File: src/rtl/pcileech_pcie_tlp_tx_arb_pkg.sv
// Shared types for the PCIe TX arbiter: FSM state encoding and the 64-bit beat carried
// through the output/skid registers.
package pcileech_pcie_tlp_tx_arb_pkg;

  typedef enum logic [1:0] {
    ST_IDLE = 2'd0,
    ST_GNT0 = 2'd1,
    ST_GNT1 = 2'd2
  } arb_state_e;

  typedef struct packed {
    logic [63:0] data;
    logic [7:0]  keep;
    logic        last;
  } tlp_beat_t;

endpackage

File: src/rtl/pcileech_axis_skid64.sv
// Output register plus skid register for the 64-bit TX stream; in_ready depends only on
// registered skid occupancy, so there is no combinational path from out_ready.
module pcileech_axis_skid64
  import pcileech_pcie_tlp_tx_arb_pkg::*;
(
  input  logic      clk,
  input  logic      rst,
  input  tlp_beat_t in_beat,
  input  logic      in_valid,
  output logic      in_ready,
  output tlp_beat_t out_beat,
  output logic      out_valid,
  input  logic      out_ready,
  output logic      skid_full
);

  tlp_beat_t out_q, out_d, skid_q, skid_d;
  logic      out_vld_q, out_vld_d, skid_vld_q, skid_vld_d;
  logic      accept;

  assign accept = in_valid & ~skid_vld_q;

  always_comb begin
    out_d      = out_q;
    out_vld_d  = out_vld_q;
    skid_d     = skid_q;
    skid_vld_d = skid_vld_q;
    if (!out_vld_q || out_ready) begin
      // Skid drains first; input is blocked while skid is full, so no beat is lost.
      if (skid_vld_q) begin
        out_d      = skid_q;
        out_vld_d  = 1'b1;
        skid_vld_d = 1'b0;
      end else begin
        out_d     = accept ? in_beat : out_q;
        out_vld_d = accept;
      end
    end else if (accept) begin
      skid_d     = in_beat;
      skid_vld_d = 1'b1;
    end
  end

  always_ff @(posedge clk) begin
    if (rst) begin
      out_q      <= '0;
      out_vld_q  <= 1'b0;
      skid_q     <= '0;
      skid_vld_q <= 1'b0;
    end else begin
      out_q      <= out_d;
      out_vld_q  <= out_vld_d;
      skid_q     <= skid_d;
      skid_vld_q <= skid_vld_d;
    end
  end

  assign in_ready  = ~skid_vld_q;
  assign out_beat  = out_q;
  assign out_valid = out_vld_q;
  assign skid_full = skid_vld_q;

endmodule

File: src/rtl/pcileech_pcie_tlp_tx_arb.sv
// Packet-atomic round-robin arbiter of two TLP sources onto the PCIe core TX stream.
// Optional start gating on tx_buf_av is compiled in with PCILEECH_TX_BUFAV_GATE_EN.
module pcileech_pcie_tlp_tx_arb
  import pcileech_pcie_tlp_tx_arb_pkg::*;
#(
  parameter logic [5:0] BUFAV_MIN = 6'd2
) (
  input  logic        clk_pcie,
  input  logic        rst,
  input  logic [63:0] s0_data,
  input  logic [7:0]  s0_keep,
  input  logic        s0_last,
  input  logic        s0_valid,
  output logic        s0_ready,
  input  logic [63:0] s1_data,
  input  logic [7:0]  s1_keep,
  input  logic        s1_last,
  input  logic        s1_valid,
  output logic        s1_ready,
  input  logic [5:0]  tx_buf_av,
  input  logic        tx_err_drop,
  output logic [63:0] m_data,
  output logic [7:0]  m_keep,
  output logic        m_last,
  output logic        m_valid,
  input  logic        m_ready,
  output logic [15:0] drop_cnt,
  output logic        busy
);

  arb_state_e state_q, state_d;
  logic       last1_q, last1_d;   // 1: s1 was served last, so s0 wins the next tie
  logic [15:0] drop_cnt_q, drop_cnt_d;
  logic       start_ok, skid_in_ready, skid_full;
  tlp_beat_t  in_beat, out_beat;
  logic       in_valid;

`ifdef PCILEECH_TX_BUFAV_GATE_EN
  assign start_ok = (tx_buf_av >= BUFAV_MIN);
`else
  logic unused_bufav;
  assign unused_bufav = ^{tx_buf_av, BUFAV_MIN};
  assign start_ok     = 1'b1;
`endif

  always_ff @(posedge clk_pcie) begin
    if (rst) begin
      state_q    <= ST_IDLE;
      last1_q    <= 1'b1;
      drop_cnt_q <= '0;
    end else begin
      state_q    <= state_d;
      last1_q    <= last1_d;
      drop_cnt_q <= drop_cnt_d;
    end
  end

  always_comb begin
    state_d = state_q;
    last1_d = last1_q;
    case (state_q)
      ST_IDLE: if (start_ok) begin
        if (s0_valid && (!s1_valid || last1_q)) state_d = ST_GNT0;
        else if (s1_valid)                      state_d = ST_GNT1;
      end
      ST_GNT0: if (s0_valid && s0_ready && s0_last) begin
        state_d = ST_IDLE;
        last1_d = 1'b0;
      end
      ST_GNT1: if (s1_valid && s1_ready && s1_last) begin
        state_d = ST_IDLE;
        last1_d = 1'b1;
      end
      default: state_d = ST_IDLE;
    endcase
  end

  always_comb begin
    s0_ready = (state_q == ST_GNT0) & skid_in_ready;
    s1_ready = (state_q == ST_GNT1) & skid_in_ready;
    if (state_q == ST_GNT1) begin
      in_beat  = '{data: s1_data, keep: s1_keep, last: s1_last};
      in_valid = s1_valid & s1_ready;
    end else begin
      in_beat  = '{data: s0_data, keep: s0_keep, last: s0_last};
      in_valid = s0_valid & s0_ready;
    end
  end

  always_comb begin
    drop_cnt_d = drop_cnt_q;
    if (tx_err_drop && drop_cnt_q != 16'hFFFF) drop_cnt_d = drop_cnt_q + 16'd1;
  end

  pcileech_axis_skid64 u_skid (
    .clk       (clk_pcie),
    .rst       (rst),
    .in_beat   (in_beat),
    .in_valid  (in_valid),
    .in_ready  (skid_in_ready),
    .out_beat  (out_beat),
    .out_valid (m_valid),
    .out_ready (m_ready),
    .skid_full (skid_full)
  );

  assign m_data   = out_beat.data;
  assign m_keep   = out_beat.keep;
  assign m_last   = out_beat.last;
  assign drop_cnt = drop_cnt_q;
  assign busy     = (state_q != ST_IDLE) | m_valid | skid_full;

endmodule

File: config.mk
export PLATFORM = asap7
export DESIGN_NAME = pcileech_pcie_tlp_tx_arb
export DESIGN_NICKNAME = d
export VERILOG_FILES = /design/src/rtl/pcileech_pcie_tlp_tx_arb_pkg.sv /design/src/rtl/pcileech_axis_skid64.sv /design/src/rtl/pcileech_pcie_tlp_tx_arb.sv
export SDC_FILE = /design/constraint.sdc
export NUM_CORES = 1
export LEC_CHECK = 0
export BUFFER_PORTS_ARGS = -buffer_cell BUFx2_ASAP7_75t_R
export CAP_MARGIN = 25
export CORE_MARGIN = 1.2
export CORE_UTILIZATION = 50
export CORNER = WC
export DETAILED_ROUTE_END_ITERATION = 6
export PLACE_DENSITY = 0.76
export SYNTH_ARGS = -nofsm -noshare
export SYNTH_HDL_FRONTEND = slang
export SYNTH_SLANG_ARGS = --single-unit
File: constraint.sdc
# times in ps, capacitances in fF
create_clock -name clk_pcie -period 555 [get_ports clk_pcie]
set_clock_uncertainty 5 [all_clocks]
set_input_delay 27.75 -clock clk_pcie [delete_from_list [all_inputs] [get_ports clk_pcie]]
set_output_delay 27.75 -clock clk_pcie [all_outputs]
set_load 0.5 [all_outputs]
# After elaboration in Yosys (flattened, before gate mapping)
# Cells that the tools add are included.
[word_totals]
ff_bits = 167
inputBits = 158
output_inout_bits = 93
wordCells = 59
[op_classes]
addsub = 1
n_eq_ne = 6
muxes = 13
bitwise_logic = 9
reduce_logical = 19
[ops]
columns = ["cell", "n"]
rows = [
  ["73-bit 2-to-1 mux", 3],
  ["16-bit by 1-bit adder with 16-bit output (second input constant)", 1],
  ["16-bit != test (second input constant)", 1],
  ["2-bit 2-to-1 mux", 4],
  ["1-bit logical AND", 6],
  ["2-bit one-hot mux with 3 select lines", 1],
  ["3-bit AND reduction", 2],
  ["2-bit nonzero test", 3],
  ["1-bit AND", 5],
  ["1-bit 2-to-1 mux", 4],
  ["2-bit != test (second input constant)", 2],
  ["2-bit AND reduction", 2],
  ["3-bit != test (second input constant)", 1],
  ["2-bit by 1-bit equality test with 1-bit output (second input constant)", 1],
  ["2-bit equality test (second input constant)", 1],
  ["1-bit logical NOT", 2],
  ["2-bit logical NOT", 1],
  ["1-bit logical OR", 2],
  ["1-bit NOT", 2],
  ["1-bit OR", 2],
  ["1-bit one-hot mux with 2 select lines", 1],
  ["2-bit OR reduction", 1],
]

# Longest topological paths before layout
# Gate-level depths: netlist of run 1.
[depth]
ltp_word = 7
mapped_depth = 9
mapped_depth_nobuf = 5

# Modules after synthesis
# A second synthesis of run 1 with hierarchy kept.
[unflattened]
hier_cells = 1174
hier_area_um2 = 135.769
[modules_own_cells]
columns = ["module", "instances", "cells_each", "area_per_inst_um2"]
rows = [
  ["pcileech_axis_skid64", 1, 881, 106.682],
  ["pcileech_pcie_tlp_tx_arb", 1, 293, 29.087],
]

# Worst setup path after synthesis of run 1
# Ideal clock, no wire load.
[synth_timing]
path_kind = "register to register"
startpoint = "register state_q[1]"
endpoint = "register u_skid.out_q, in the netlist u_skid.out_beat[39]"
arrival_time_ps = 427.5
t_required_ps = 522.4
setup_slack_ps = 94.9
path_stages_with_launch = 9
period_less_slack_ps = 460.1
cell_sequence = "DFFHQNx1 -> INVx1 -> OR3x1 -> AO32x1 -> BUFx2 -> BUFx2 -> NAND2x1 -> OA211x2 -> BUFx2"
[synth_via]
elab_chain_cells = 7
word_cells_on_any_way = 13
classes_between = "eq/ne (2); mux (4); bitwise (5); reduce/logical (2)"
[synth_lines]
columns = ["element", "line_no", "rtl"]
rows = [
  ["start, declared", "pcileech_pcie_tlp_tx_arb.sv:31", "arb_state_e state_q, state_d;"],
  ["start signal, assigned", "pcileech_pcie_tlp_tx_arb.sv:52", "state_q <= state_d;"],
  ["2-bit by 1-bit equality test with 1-bit output / 2-bit equality test (equally long branches)", "pcileech_pcie_tlp_tx_arb.sv:79, pcileech_pcie_tlp_tx_arb.sv:80, pcileech_pcie_tlp_tx_arb.sv:81", ""],
  ["1-bit AND, on equally long branches", "pcileech_pcie_tlp_tx_arb.sv:79, pcileech_pcie_tlp_tx_arb.sv:80", ""],
  ["1-bit AND, on equally long branches", "pcileech_pcie_tlp_tx_arb.sv:86, pcileech_pcie_tlp_tx_arb.sv:83", ""],
  ["1-bit 2-to-1 mux", "pcileech_pcie_tlp_tx_arb.sv:81", "if (state_q == ST_GNT1) begin"],
  ["1-bit AND", "pcileech_axis_skid64.sv:21", "assign accept = in_valid & ~skid_vld_q;"],
  ["2-bit nonzero test (no line)", "n/a", ""],
  ["2-bit AND reduction (no line)", "n/a", ""],
  ["end signal, assigned", "pcileech_axis_skid64.sv:51", "out_q <= out_d;"],
  ["end, declared", "pcileech_axis_skid64.sv:17", "tlp_beat_t out_q, out_d, skid_q, skid_d;"],
]
# Parallel ways exist; a longest one is shown, timed or not. The select of a mux whose other input is x is not followed.
# A chain may end at the register's enable or synchronous reset.

# Final worst setup path of run 1
[layout_timing]
startpoint = "register state_q[0]"
endpoint = "register u_skid.out_q, in the netlist u_skid.out_beat[37]"
# Same word-level chain as after synthesis.

==> qor.yml, run 1 <==
route:
  drc: 0
  vias_per_cell: 6.83
  m3_wirelength_mm: 1.29
  num_vias: 10300
  drtIter0Drc: 206
  wl_m2_mm: 1.12
  wl_per_cell_um: 1.87
  ant_nets: 0
  wirelength_mm: 2.82
  dr.pass1.iters: 4
  routed-wl-m4_um: 269
timing:
  fmax_ghz: 2.06
  worst_pin_slew_ps: 249
  fin_crit_sh_pct: 87.5
  final-setup-viol-count: 0
  rsz0062_at_grt: "false"
  min_period_ps: 486
  setup-tns-final_ps: 0
  drv_slew: 0
  hold_violations: 0
  fin_ws_ps: 69.2
  slew_headroom_pct: 22.1
floorplanning:
  io_pins: 251
  die_y_um: 18.8
  dieArea_um2: 355
  die_w_um: 18.8
  rows: 60
  start_util_pct: 50.9
  coreArea_um2: 265
critical_path:
  crit_top_cell: "AO21x1"
  crit_chain: "BUFx2 > NAND2x1 > BUFx3 > AO21x1 > AO21x1 > OA211x2"
  critical_path.max_stage_delay_ps: 118
  startpoint_type: "register"
  critPathTopFamily: "buffers and inverters"
  crit_fanout: 37
  end_kind: "register"
  criticalPathCategory: "register to register"
  crit_required_ps: 651
  crit_slowest_cell: "DFFHQNx3"
  crit_buf_inv: 2
  worstPathArrival_ps: 582
logic_synthesis:
  synthAdderAreaFrac_pct: 0
  syn_nets: 1332
  synth_xor_area_share_pct: 0.616
  yosysSeqAreaShare_pct: 36.1
  syn_area_per_cell_um2: 0.115
  synth_seq_cells: 167
  ys_types: 26
  synth_flop_cell: "DFFHQNx1"
  synth-compound-area-share_pct: 24.0
  yosysWarningCount: 1
  synthCells: 1174
  synthArstFlopShare_pct: 0
  synth_comb_area_leader: "compound AO/OA/AOI/OAI gates"
  synth-simple-area-share_pct: 22.6
  synthesis.area_um2: 135
flow_run:
  drv_cap: 0
final_layout:
  n_antenna_cell: 0
  final_cell_mix: "BUFx2, DFFHQNx1, OA211x2"
  layout_commonest_cell: "BUFx2"
  fin_nets: 1536
  drive_gt1_share_pct: 45.8
  final_cells: 1511
  synthToLayoutAreaGrowth_pct: 17.7
  finish.utilization_pct: 59.9
placement:
  preCtsSetupSlack_ps: 71.7
  gp_routability_congestion: 0.522
  port_buffers: 244
  hpwl_mm: 1.85
  dp.cells: 1317
power:
  power_density_nw_per_um2: 4500
  power_uw: 714
  ir_drop_v: 0.00226
  p_leak_uw: 2.08
global_route:
  grt_pass1_wl_mm: 4.53
  grt_pass1_vias: 9798
  grt_usage_pct: 9.37
  grt_overflow: 0
  grt_max_degree: 89
clock_network:
  path_clk_slew_ps: 27
  clk_latency_ps: 126
  cts.sinks: 167
  cts_resized: 0
  cts_made_buffers: 17
  tritoncts: "built"
  cts_max_level: 4
  cts_root_buf: "BUFx4"
  cts.path.max_buffers: 2
hold_path:
  hold_class: "input pin to register"
run_status:
  status: "finished clean"
cell type report:
cell class / instances / area [um2]
fill: 1372 / 106
clock buffer: 20 / 4.04
timing repair buffer: 428 / 31.9
tap: 120 / 3.50
clock inverter: 12 / 2.45
inverter: 101 / 4.49
sequential: 167 / 48.8
multi-input combinational: 663 / 63.7
per-stage QoR:
stage | hold slack (ps) | instance area, um2
6_report | 4.44 | 159
5_1_grt | 0.701 | 159
3_5_place_dp | 69.7 | 141
3_3_place_gp | 67.8 | 141
4_1_cts | 0.307 | 158
2_1_floorplan | 35.6 | 135
registers in the layout (all words and copies together) (netlist names):
signal            count
u_skid.skid_q        73
last1_q               1
u_skid.out_valid      1
state_q               2
u_skid.out_beat      73
drop_cnt             16
u_skid.skid_full      1
path summary, 6_finish.rpt:
kind / startpoint / endpoint / slack, ps / depth (start not counted)
max: state_q[0] / u_skid.out_beat[37] / 69 / 6
min reg2reg: u_skid.out_valid / u_skid.skid_full / 101 / 2
max reg2reg: state_q[0] / u_skid.out_beat[37] / 69 / 6
min: s1_data[31] / u_skid.skid_q[40] / 4 / 4
cell families (layout without fill, tap and decap cells):
| group | Yosys count | in the layout |
|---|---|---|
| buffers and inverters | 344 | 561 |
| and+or+nand+nor | 344 | 344 |
| xor gates and xnor gates | 5 | 5 |
| AOI/OAI and AO/OA | 314 | 314 |
| DFF | 167 | 167 |
what timing repair did:
action / CTS / global route
setup buffers: 0 / 0
hold buffers: 155 / 7
hold endpoints to repair: 87 / 7
synthesized netlist by cell type (3+ instances only):
cell type  instances  area (um2)
BUFx6f             5       0.729
BUFx2            234        17.1
DFFHQNx1         167        48.7
INVx1            101        4.42
XNOR2x2            3       0.481
OR5x1              4       0.467
OR2x2              6       0.525
AO21x1           149        13.0
AOI21x1            4       0.467
OA211x2          153        17.8
NAND2x1          149        13.0
OR3x1              8       0.700
NOR2x1            78        6.82
AND2x2             6       0.525
AND3x1            81        7.09
AND4x1             5       0.510
BUFx3              4       0.350
OAI21x1            6       0.700
worst register-to-register path, stage delays in order (launching register included):
cell and delay, ps:
DFFHQNx3 118, BUFx2 75, NAND2x1 39, BUFx3 88, AO21x1 68, AO21x1 33, OA211x2 37
where the power goes:
group	internal (uW)	switching, uW	total, uW	leakage, uW
Sequential	304	10.4	315	0.436
Combinational	80.5	59.8	142	1.53
Clock	133	124	257	0.111
Total	517	195	714	2.08
metal layers:
layer / global-route usage (%) / vias up / share of wire (%)
M7: 0 / - / 0
M6: 0 / 0 / 0
M5: 3.19 / 0 / 5.0
M4: 3.28 / 146 / 9.5
M3: 17.9 / 633 / 46
M2: 21.6 / 5357 / 40
M1: - / 4186 / -
No activity file was read; power rests on OpenSTA's default activity.
==> run 2: changes to the inputs <==
--- a/config.mk
+++ b/config.mk
@@ -8,10 +8,10 @@
 export BUFFER_PORTS_ARGS = -buffer_cell BUFx2_ASAP7_75t_R
 export CAP_MARGIN = 25
 export CORE_MARGIN = 1.2
-export CORE_UTILIZATION = 50
+export CORE_UTILIZATION = 30
 export CORNER = WC
+export CTS_BUF_LIST = BUFx2_ASAP7_75t_R BUFx4_ASAP7_75t_R BUFx8_ASAP7_75t_R
 export DETAILED_ROUTE_END_ITERATION = 6
-export PLACE_DENSITY = 0.76
 export SYNTH_ARGS = -nofsm -noshare
 export SYNTH_HDL_FRONTEND = slang
 export SYNTH_SLANG_ARGS = --single-unit
==> qor.yml, run 2 (same netlist as run 1, synthesis figures left out) <==
timing:
  setup-tns-final_ps: 0
  slew_headroom_pct: 19.5
  worst_pin_slew_ps: 258
  min_period_ps: 499
  final-setup-viol-count: 0
  hold_violations: 0
  drv_slew: 0
  rsz0062_at_grt: "false"
  fin_crit_sh_pct: 89.9
  fmax_ghz: 2.01
final_layout:
  n_antenna_cell: 0
  fin_area_um2: 163
  n_fill_cell: 2129
  layout_commonest_cell: "BUFx2"
  fin_nets: 1613
  drive_gt1_share_pct: 48.6
  synthToLayoutAreaGrowth_pct: 21.1
  final_cell_mix: "BUFx2, DFFHQNx1, OA211x2"
global_route:
  grt_overflow: 0
  grt_use_m4_pct: 3.43
  use_m2_pct: 14.4
  busiest_layer: "M2"
  use_m3_pct: 13.2
  grt_max_degree: 91
  grt_pass1_wl_mm: 4.93
  grt_pass1_vias: 10100
  grt_usage_pct: 6.84
placement:
  dpl_cell_area_um2: 141
  port_buffers: 244
  gp_routability_congestion: 0.516
  hpwl_mm: 2.04
floorplanning:
  start_util_pct: 30.3
  io_pins: 251
  rows: 78
  coreArea_um2: 446
  die_w_um: 23.6
  dieArea_um2: 557
  die_y_um: 23.6
clock_network:
  clk_latency_ps: 128
  cts_max_level: 4
  cts.path.max_buffers: 2
  cts_made_buffers: 17
  cts_root_buf: "BUFx4"
  tritoncts: "built"
  path_clk_slew_ps: 29
  cts.sinks: 167
route:
  m3_wirelength_mm: 1.47
  wl_m2_mm: 1.22
  wirelength_mm: 3.16
  vias_per_cell: 6.63
  ant_nets: 0
  routed-wl-m4_um: 319
  drtIter0Drc: 240
  drc: 0
  wl_per_cell_um: 1.95
  num_vias: 10800
  dr.pass1.iters: 4
power:
  p_leak_uw: 2.11
  swShare_pct: 27.7
  intPower_uw: 483
  seq_power_share_pct: 46.9
  switching_power_uw: 186
  p_clk_share_pct: 30.6
  combPwrFrac_pct: 22.5
  ir_drop_v: 0.00197
  power_density_nw_per_um2: 4100
critical_path:
  crit_required_ps: 522
  startpoint_type: "register"
  crit_fanout: 38
  end_kind: "output pin"
  worstPathArrival_ps: 466
  criticalPathCategory: "register to output pin"
run_status:
  status: "finished clean"
hold_path:
  hold_class: "input pin to register"
flow_run:
  drv_cap: 0
[run 2: cell count changes in the layout (fill, tap and decap cells not counted), moves of 2 or more]
cell and change:
BUFx10 -16, INVx4 +5, BUFx8 +16, INVx6 -3, BUFx4f -2, CKINVDCx8 -2
BUFx5 -2, BUFx2 +81, INVx3 +2
[run 2: final timing paths]
check                from                   to  slack (ps)  cells past startpoint
min reg2reg  drop_cnt[13]         drop_cnt[13]         105                      2
max            state_q[1]             s1_ready          56                      4
max reg2reg    state_q[1]  u_skid.out_beat[40]          68                      6
min                   rst          drop_cnt[6]          16                      5
[run 2: timing repair]
item	CTS	global route
resized for setup	0	1
setup buffers	0	0
hold endpoints to repair	156	0
hold buffers	241	0
endpoints found under the setup margin	0	1
[run 2: per-layer routing]
metal / up-vias / part of all wire (%)
M7: - / 0
M6: 0 / 0
M5: 0 / 4.8
M4: 143 / 10
M3: 616 / 46
M2: 5668 / 39
M1: 4338 / -
[run 2: per-stage QoR]
step	power, uW	hold slack [ps]	util [%]	instances	setup slack (ps)
3_5_place_dp	449	68.6	31.7	1351	78.3
4_1_cts	678	7.04	36.7	1624	12.5
2_1_floorplan	424	35.6	-	1174	94.9
6_report	670	15.8	36.7	1624	56.3
5_1_grt	695	6.09	36.7	1624	30.3
3_3_place_gp	449	67.8	31.7	1351	81.6
[run 2: power groups by stage]
| stage | clock (uW) | combinational [uW] | sequential [uW] |
|---|---|---|---|
| global route | 220 | 160 | 315 |
| detailed placement | 0 | 124 | 325 |
| CTS | 211 | 152 | 315 |
| floorplan | 0 | 100 | 323 |
| global placement | 0 | 124 | 325 |
| finish | 205 | 151 | 315 |
[run 2: critical path, cell delays in order (launching register included)]
cell	delay, ps
DFFHQNx1	113
INVx3	28
BUFx3	88
AND3x1	71
BUFx2	35
[run 2: final cells by class]
| type | instances | area [um2] | area share (%) |
|---|---|---|---|
| tap | 156 | 4.55 | 2.78 |
| multi-input combinational | 663 | 63.7 | 39.0 |
| sequential | 167 | 48.8 | 29.8 |
| inverter | 101 | 4.49 | 2.75 |
| clock inverter | 13 | 1.43 | 0.874 |
| clock buffer | 19 | 3.05 | 1.86 |
| timing repair buffer | 505 | 37.4 | 22.9 |
==> run 3: changes to the inputs <==
--- a/config.mk
+++ b/config.mk
@@ -12,6 +12,7 @@
 export CORNER = WC
 export CTS_BUF_LIST = BUFx2_ASAP7_75t_R BUFx4_ASAP7_75t_R BUFx8_ASAP7_75t_R
 export DETAILED_ROUTE_END_ITERATION = 6
+export PLACE_DENSITY = 0.53
 export SYNTH_ARGS = -nofsm -noshare
 export SYNTH_HDL_FRONTEND = slang
 export SYNTH_SLANG_ARGS = --single-unit
==> qor.yml, run 3 (same netlist as run 1, synthesis figures left out) <==
final_layout:
  finish.utilization_pct: 36.5
  n_antenna_cell: 0
  synthToLayoutAreaGrowth_pct: 20.7
  drive_gt1_share_pct: 48.6
  final_cell_mix: "BUFx2, DFFHQNx1, OA211x2"
  layout_commonest_cell: "BUFx2"
  fin_nets: 1613
route:
  wl_per_cell_um: 1.99
  m3_wirelength_mm: 1.48
  wl_m2_mm: 1.31
  dr.pass1.iters: 4
  num_vias: 10600
  routed-wl-m4_um: 273
  ant_nets: 0
  drc: 0
  drtIter0Drc: 247
  vias_per_cell: 6.56
  wirelength_mm: 3.23
power:
  p_leak_uw: 2.11
  swShare_pct: 26.5
  p_clk_share_pct: 29.3
  seq_power_share_pct: 47.8
  combPwrFrac_pct: 22.9
  power_density_nw_per_um2: 4040
  switching_power_uw: 175
  ir_drop_v: 0.00157
  intPower_uw: 482
timing:
  slew_headroom_pct: 10.2
  min_period_ps: 495
  holdWs_ps: 16.9
  hold_violations: 0
  rsz0062_at_grt: "false"
  final-setup-viol-count: 0
  setup-tns-final_ps: 0
  worst_pin_slew_ps: 287
  fin_crit_sh_pct: 89.1
  fmax_ghz: 2.02
  drv_slew: 0
floorplanning:
  coreArea_um2: 446
  io_pins: 251
  die_y_um: 23.6
  dieArea_um2: 557
  die_w_um: 23.6
  rows: 78
  start_util_pct: 30.3
hold_path:
  hold_class: "input pin to register"
run_status:
  status: "finished clean"
critical_path:
  end_kind: "output pin"
  crit_fanout: 38
  worstPathArrival_ps: 462
  criticalPathCategory: "register to output pin"
  crit_required_ps: 522
  startpoint_type: "register"
clock_network:
  cts_max_level: 4
  cts_root_buf: "BUFx4"
  path_clk_slew_ps: 28
  cts_made_buffers: 17
  cts.path.max_buffers: 2
  cts_setup_buffers: 0
  cts.sinks: 167
  tritoncts: "built"
  clk_latency_ps: 128
global_route:
  grt_overflow: 0
  grt_max_degree: 96
  grt_pass1_vias: 10300
  grt_usage_pct: 7.12
  grt_pass1_wl_mm: 5.12
flow_run:
  drv_cap: 0
placement:
  hpwl_mm: 2.08
  gp_routability_congestion: 0.518
  port_buffers: 244
-- run 3: changes by cell type in the layout (fill, tap and decap cells not counted), moves of 2 or more --
cell / before / now
INVx5: 2 / 0
INVx4: 6 / 4
BUFx3: 4 / 2
INVx6: 2 / 0
INVx2: 1 / 6
-- run 3: area by class of cell --
| class | count | area, um2 |
|---|---|---|
| timing repair buffer | 505 | 37.5 |
| clock inverter | 10 | 0.685 |
| inverter | 101 | 4.49 |
| multi-input combinational | 663 | 63.7 |
| clock buffer | 20 | 3.22 |
| fill | 2206 | 283 |
| sequential | 167 | 48.8 |
| tap | 156 | 4.55 |
-- run 3: worst max-delay path, cell delays in order, from the launching register on --
cell and delay (ps):
DFFHQNx1 114, INVx3 29, BUFx3 88, AND3x1 69, BUFx2 33
-- run 3: power groups by stage --
stage,logic [uW],clock network (uW),registers [uW]
floorplan,100,0,323
global placement,124,0,325
detailed placement,124,0,325
CTS,153,201,315
global route,161,211,316
finish,151,193,315
-- run 3: path summary, 6_finish.rpt --
kind | startpoint | to | slack (ps) | cells after the start
setup / recovery | state_q[1] | s1_ready | 60 | 4
hold / removal | s0_last | u_skid.skid_q[0] | 17 | 4
setup reg to reg | state_q[1] | u_skid.out_beat[25] | 85 | 6
hold reg to reg | drop_cnt[13] | drop_cnt[13] | 105 | 2
-- run 3: metrics by stage --
| stage | cells | worst slack [ps] | power, uW | area [um2] |
|---|---|---|---|---|
| 2_1_floorplan | 1174 | 94.9 | 424 | 135 |
| 3_5_place_dp | 1354 | 80.0 | 449 | 142 |
| 4_1_cts | 1621 | 5.36 | 668 | 163 |
| 6_report | 1622 | 60.5 | 659 | 163 |
| 3_3_place_gp | 1354 | 82.5 | 449 | 142 |
| 5_1_grt | 1622 | 23.8 | 687 | 163 |
-- run 3: what timing repair did --
action | 4_1_cts | 5_1_grt
gates resized for setup | 0 | 1
endpoints found under the hold margin | 154 | 1
endpoints found under the setup margin | 1 | 1
hold buffers | 238 | 1
-- run 3: metal layers --
| metal | part of all wire, % | vias up | global-route usage [%] |
|---|---|---|---|
| M3 | 46 | 542 | 13.6 |
| M7 | 0 | - | 0 |
| M4 | 8.5 | 153 | 3.13 |
| M6 | 0 | 0 | 0 |
| M5 | 5.1 | 0 | 2.99 |
| M2 | 41 | 5603 | 15.3 |
| M1 | - | 4336 | - |
